### src/rtl/regfile_param_if.sv
// regfile_param_if
//   Bus bundle for the parametrised register file.
//   master : drives write enable/address/data and the two read addresses,
//            receives the registered read data and the ready flag.
//   slave  : the register file side of the same bundle.
//   Signals:
//     regWrite   write enable (only honoured once ready is high)
//     rd         write address, AW bits
//     writeData  write data, XLEN bits
//     rs1, rs2   read addresses, AW bits
//     readData1  registered read data for rs1
//     readData2  registered read data for rs2
//     ready      high once the post-reset clear sweep has finished
interface regfile_param_if #(
  parameter int XLEN = 64,
  parameter int AW   = 5
);
  logic            regWrite;
  logic [AW-1:0]   rd;
  logic [XLEN-1:0] writeData;
  logic [AW-1:0]   rs1;
  logic [AW-1:0]   rs2;
  logic [XLEN-1:0] readData1;
  logic [XLEN-1:0] readData2;
  logic            ready;

  modport master (
    output regWrite, rd, writeData, rs1, rs2,
    input  readData1, readData2, ready
  );

  modport slave (
    input  regWrite, rd, writeData, rs1, rs2,
    output readData1, readData2, ready
  );
endinterface

### src/rtl/regfile_param.sv
// regfile_param
//   Parametrised register file: one write port, two registered read ports,
//   write-first forwarding, optional hardwired-zero entry 0 and a post-reset
//   sweep that zeroes every entry before ready is raised.
//   Ports:
//     clk    clock
//     reset  synchronous, active-high reset; restarts the clear sweep
//     bus    regfile_param_if slave modport (write port, read ports, ready)
module regfile_param #(
  parameter int XLEN     = 64,
  parameter int NREGS    = 32,
  parameter int AW       = 5,
  parameter int ZERO_REG = 1
) (
  input  logic           clk,
  input  logic           reset,
  regfile_param_if.slave bus
);

  localparam logic [AW:0] NREGS_W  = (AW+1)'(NREGS);
  localparam logic [AW:0] LAST_IDX = (AW+1)'(NREGS - 1);
  localparam bit          HAS_ZERO = (ZERO_REG != 0);

  typedef enum logic {CLEAR, RUN} state_t;

  state_t          state_q, state_d;
  logic [AW:0]     cnt_q, cnt_d;
  logic            ready_q, ready_d;
  logic [XLEN-1:0] readData1_q, readData1_d;
  logic [XLEN-1:0] readData2_q, readData2_d;
  logic [XLEN-1:0] mem_q [NREGS];

  logic            memWe;
  logic [AW-1:0]   memAddr;
  logic [XLEN-1:0] memData;
  logic            writeOk;

  // An address maps to real storage only if it is in range and is not the
  // hardwired-zero entry. Out-of-range addresses are compared at full width
  // so they can never alias onto a valid entry.
  function automatic logic addrBacked(input logic [AW-1:0] a);
    return ({1'b0, a} < NREGS_W) && !(HAS_ZERO && (a == '0));
  endfunction

  // Next-state logic: the sweep owns the write port while clearing; in RUN
  // the write port follows the bus and reads are write-first forwarded.
  always_comb begin
    state_d     = state_q;
    cnt_d       = cnt_q;
    ready_d     = ready_q;
    readData1_d = '0;
    readData2_d = '0;
    memWe       = 1'b0;
    memAddr     = cnt_q[AW-1:0];
    memData     = '0;
    writeOk     = 1'b0;

    case (state_q)
      CLEAR: begin
        memWe = 1'b1;
        cnt_d = cnt_q + 1'b1;
        if (cnt_q == LAST_IDX) begin
          state_d = RUN;
          ready_d = 1'b1;
        end
      end
      RUN: begin
        writeOk = bus.regWrite && addrBacked(bus.rd);
        memWe   = writeOk;
        memAddr = bus.rd;
        memData = bus.writeData;
        if (writeOk && (bus.rs1 == bus.rd)) begin
          readData1_d = bus.writeData;
        end else if (addrBacked(bus.rs1)) begin
          readData1_d = mem_q[bus.rs1];
        end
        if (writeOk && (bus.rs2 == bus.rd)) begin
          readData2_d = bus.writeData;
        end else if (addrBacked(bus.rs2)) begin
          readData2_d = mem_q[bus.rs2];
        end
      end
      default: state_d = CLEAR;
    endcase

    // Storage is left untouched on reset edges.
    if (reset) begin
      memWe = 1'b0;
    end
  end

  // Control and output registers.
  always_ff @(posedge clk) begin
    if (reset) begin
      state_q     <= CLEAR;
      cnt_q       <= '0;
      ready_q     <= 1'b0;
      readData1_q <= '0;
      readData2_q <= '0;
    end else begin
      state_q     <= state_d;
      cnt_q       <= cnt_d;
      ready_q     <= ready_d;
      readData1_q <= readData1_d;
      readData2_q <= readData2_d;
    end
  end

  // Entry storage has no reset; the sweep provides its initial zeroes.
  always_ff @(posedge clk) begin
    if (memWe) begin
      mem_q[memAddr] <= memData;
    end
  end

  assign bus.readData1 = readData1_q;
  assign bus.readData2 = readData2_q;
  assign bus.ready     = ready_q;

endmodule

### src/flat_wrapper.sv
// flat-port wrapper written by rule: the top's interface ports become plain ports
module regfile_param_flat 
#(
  parameter int XLEN     = 64,
  parameter int NREGS    = 32,
  parameter int AW       = 5,
  parameter int ZERO_REG = 1
)
  (clk, reset, bus_regWrite, bus_rd, bus_writeData, bus_rs1, bus_rs2, bus_readData1, bus_readData2, bus_ready);
  regfile_param_if #(.XLEN(XLEN), .AW(AW)) bus_i ();
  input  logic clk;
  input  logic reset;
  input wire logic [$bits(bus_i.regWrite)-1:0] bus_regWrite;
  input wire logic [$bits(bus_i.rd)-1:0] bus_rd;
  input wire logic [$bits(bus_i.writeData)-1:0] bus_writeData;
  input wire logic [$bits(bus_i.rs1)-1:0] bus_rs1;
  input wire logic [$bits(bus_i.rs2)-1:0] bus_rs2;
  output wire logic [$bits(bus_i.readData1)-1:0] bus_readData1;
  output wire logic [$bits(bus_i.readData2)-1:0] bus_readData2;
  output wire logic [$bits(bus_i.ready)-1:0] bus_ready;
  assign bus_i.regWrite = bus_regWrite;
  assign bus_i.rd = bus_rd;
  assign bus_i.writeData = bus_writeData;
  assign bus_i.rs1 = bus_rs1;
  assign bus_i.rs2 = bus_rs2;
  assign bus_readData1 = bus_i.readData1;
  assign bus_readData2 = bus_i.readData2;
  assign bus_ready = bus_i.ready;
  regfile_param #(.XLEN(XLEN), .NREGS(NREGS), .AW(AW), .ZERO_REG(ZERO_REG)) u_core (.clk(clk), .reset(reset), .bus(bus_i));
endmodule
### config.mk
export PLATFORM = asap7
export DESIGN_NAME = regfile_param_flat
export DESIGN_NICKNAME = d
export VERILOG_FILES = /design/src/rtl/regfile_param_if.sv /design/src/rtl/regfile_param.sv /design/src/flat_wrapper.sv
export SDC_FILE = /design/constraint.sdc
export NUM_CORES = 2
export LEC_CHECK = 0
export BUFFER_PORTS_ARGS = -buffer_cell BUFx2_ASAP7_75t_R
export CAP_MARGIN = 20
export CORE_MARGIN = 1
export CORE_UTILIZATION = 34
export CORNER = BC
export DETAILED_ROUTE_END_ITERATION = 10
export HOLD_SLACK_MARGIN = 2.0
export SETUP_SLACK_MARGIN = 5.0
export SYNTH_ARGS = -nofsm -noshare
export SYNTH_HDL_FRONTEND = slang
export SYNTH_SLANG_ARGS = --single-unit
### constraint.sdc
# times in ps, capacitances in fF
create_clock -name clk -period 330 [get_ports clk]
set_input_delay 49.5 -clock clk [delete_from_list [all_inputs] [get_ports clk]]
set_output_delay 49.5 -clock clk [all_outputs]
set_load 5 [all_outputs]
==> summary.txt <==
Outcome
  – Status: finished, final reports clean

Critical path
  – CP Capture Type: register
  – CP arrival: 410 ps
  – FF-to-FF End: u_core.mem_q[7][20]$_DFFE_PP_
  – Critical Path Most Common Cell: OA21x2
  – CP Class: register to register
  – Worst reg2reg path depth: 8
  – Worst path max stage delay: 50 ps
  – RR Startpoint: u_core.state_q$_SDFF_PP0_
  – Crit path max-delay family: simple AND/OR/NAND/NOR gates
  – Reg2reg setup slack: 10 ps
  – Element type at the critical path start: register
  – CP bufs+invs: 2
  – Worst-path cell chain: BUFx3 > OR3x1 > OA21x2 > OR2x2 > OR3x4 > BUFx6f > NAND2x1 > OA21x2
  – Slowest stage cell, crit path: DFFHQNx2
  – Largest fanout on the critical path: 33
  – Req. time, crit path: 420 ps

Hold path
  – HP Class: input pin to register
  – Worst Hold Path EP: u_core.bus.readData1[32]$_SDFF_PP0_
  – Hold Crit Depth: 5
  – Hold path startpoint: bus_writeData[32]

Floorplanning
  – Rows: 268
  – DIE WIDTH: 74.57 µm
  – I/O Pins: 211
  – Core Region: 5248 µm²
  – Die area: 5560 µm²
  – Initial Utilization: 34.12%
  – Die Height: 74.57 µm

Synthesis
  – Seq cells post-synth: 2,184
  – Cell Area, Synth: 1790 µm²
  – Synth warnings: 1
  – Syn Area/Cell: 0.1206 µm²
  – Syn Nets: 14.93k
  – Post-synthesis cell type count: 39
  – Sequential-to-total area share from yosys stat: 35.57%
  – Most area-consuming cells after synthesis: DFFHQNx1 (36%), NAND2x1 (19%), OA21x2 (13%)
  – Synth area leader: DFFHQNx1
  – Mapped Cells: 14.85k
  – Share of the synthesized area in the top cell type: 35.57%

Clocking
  – Clk sinks: 2,184
  – CTS Buf Count: 116
  – Root buf cell: BUFx16f
  – Worst-path clk slew: 14 ps
  – Clock Latency Late Sink: 107 ps
  – Clock buffer depth: 4
  – CTS tree: built
  – H-tree Lvls: 3

Placement
  – Post-DP HPWL: 38.75 mm
  – Port-buffer cells: 210
  – Placed instance count: 15.14k
  – GP Congestion: 0.5995
  – Setup WS pre-CTS: -3.706 ps
  – DP Area: 1803 µm²

Routing
  – DRC viols: 0
  – Via-per-instance ratio: 9.143
  – Antenna-violating nets left: 0
  – Iteration-0 DRC Markers: 3,684
  – Via count: 143.8k
  – Drt pass-1 iters: 5
  – Avg WL per Cell: 3.804 µm
  – WL final: 59.82 mm

Flow run
  – Max cap viols: 0

Timing
  – Max Slew Vio Count: 0
  – Max Clock Freq: 3123 MHz
  – Final worst setup slack: 9.836 ps
  – Unrepaired setup endpoints after global routing: false
  – Worst Tran Pin Value: 286.6 ps
  – Slew HR: 10.42%
  – Setup violators final: 0
  – Final worst path period need: 320.2 ps
  – Skew final: 10.51 ps
  – Final Hold Viols: 0
  – Final worst path period share: 97.02%

GRT
  – Pin count of the biggest net entering global routing: 81
  – First-pass GRT wire length: 81.14 mm
  – Total gr overflow: 0
  – Total GRT Usage: 12.27%
  – Vias in the first global route: 115.6k

Pwr
  – Worst ir drop on vdd: 9.270 mV
  – Pwr per Cell Area: 14,450 nW/µm²
  – Pwr Total: 27,370 µW
  – P_leak: 1.332 µW

Final layout
  – Final Non-Filler Cells: 15.73k
  – P&R area growth vs syn: 5.823%
  – Post-route cell area: 1895 µm²
  – Share of layout cells above drive strength 1: 41.11%
  – N_diodes: 0
  – Fin nets: 14.91k
report_power, final:
group	internal, µW	switching, µW
registers	11500	1050
clock network	5450	3890
logic	3130	2350
total	20100	7290
worst reg2reg max path, delay by kind of cell, from the launching register on:
family	cells	stage delay [ps]
AND/OR/NAND/NOR	4	165
AO/OA/AOI/OAI	2	39
flip-flops	1	50
buffers and inverters	2	57
final cells by class:
class,instances,area (µm²)
Clock buffer,164,59.06
Clock inverter,45,4.884
Multi-Input combinational cell,9948,984.9
Inverter,1208,53.25
Timing Repair Buffer,1370,132.2
Sequential cell,2184,636.9
Fill cell,24880,3353
Tap cell,806,23.50
how the worst max path moves through the flow:
stage                     slack [ps]                             endpoint  cells after the start                 startpoint
after floorplan                   85       u_core.mem_q[19][11]$_DFFE_PP_                      9  u_core.state_q$_SDFF_PP0_
after global placement            -1  u_core.bus.readData2[30]$_SDFF_PP0_                      9                 bus_rs2[1]
after detailed placement          -4  u_core.bus.readData2[30]$_SDFF_PP0_                      9                 bus_rs2[1]
after CTS                         14        u_core.mem_q[5][42]$_DFFE_PP_                      8  u_core.state_q$_SDFF_PP0_
after global routing              10        u_core.mem_q[7][26]$_DFFE_PP_                      8  u_core.state_q$_SDFF_PP0_
final                             10        u_core.mem_q[7][20]$_DFFE_PP_                      8  u_core.state_q$_SDFF_PP0_
registers in the layout, indices dropped and copies added (netlist names):
signal                cells
u_core.bus.readData1     64
u_core.cnt_q              6
u_core.mem_q           2048
u_core.bus.ready          1
u_core.bus.readData2     64
u_core.state_q            1
metal layers:
| metal | routed length, µm | vias to the layer above | track usage (%) |
|---|---|---|---|
| M7 | 0 | - | 0 |
| M6 | 8 | 0 | 0 |
| M5 | 1265 | 8 | 1.639 |
| M4 | 7950 | 798 | 3.354 |
| M3 | 28360 | 10850 | 24.84 |
| M2 | 22230 | 81910 | 29.74 |
| M1 | - | 50210 | - |
timing repair:
action | in CTS | in global routing
endpoints found under the hold margin | 1894 | 0
pin swaps | 1 | 1
resized for setup | 0 | 1
setup buffers | 3 | 6
hold buffers | 364 | 0
setup endpoints to repair | 4 | 37
metrics by stage:
step	utilization, %	setup TNS [ps]	hold slack, ps
4_1_cts	36.09	0	2.139
2_1_floorplan	-	0	35.32
5_1_grt	36.10	0	13.73
3_5_place_dp	34.36	-7.541	36.88
6_report	36.10	0	19.38
3_3_place_gp	34.36	-2.276	37.02
cell usage after synthesis, drive strengths merged:
cell type and instances:
NAND2 3810, OA21 2269, DFFHQN 2184, OA211 1869, BUF 1505, INV 1208
OR3 479, AO21 298, AND3 217, NOR2 184, OR4 154, AND2 112
OR2 107, OAI21 83, OA33 72, AO22 63, AND4 50, AO221 48
AO32 40, OA31 39, AOI211 18, XNOR2 12, OR5 8, AOI21 5
OA22 4, AND5 2, NOR3 2, AOI221 1, AOI22 1, OAI22 1
kinds of logic after synthesis:
| group | share of synthesized area (%) |
|---|---|
| buffers and inverters | 9.506 |
| AO/OA/AOI/OAI | 29.57 |
| AND/OR/NAND/NOR | 25.24 |
| flip-flops | 35.57 |
| XOR/XNOR | 0.1075 |
cell usage in the layout (no fill, tap or decap), drive strengths merged:
cell type	synthesis	layout
NAND2	3810	3810
OA21	2269	2269
DFFHQN	2184	2184
OA211	1869	1869
BUF	1505	1534
INV	1208	1250
OR3	479	479
AO21	298	298
AND3	217	217
NOR2	184	184
OR4	154	154
AND2	112	112
OR2	107	107
OAI21	83	83
OA33	72	72
AO22	63	63
AND4	50	50
AO221	48	48
AO32	40	40
OA31	39	39
AOI211	18	18
XNOR2	12	12
OR5	8	8
AOI21	5	5
OA22	4	4
CKINVDC	0	3
NOR3	2	2
AND5	2	2
AOI22	1	1
AOI221	1	1
OAI22	1	1
Note: power is estimated with default switching activity, not from simulation.
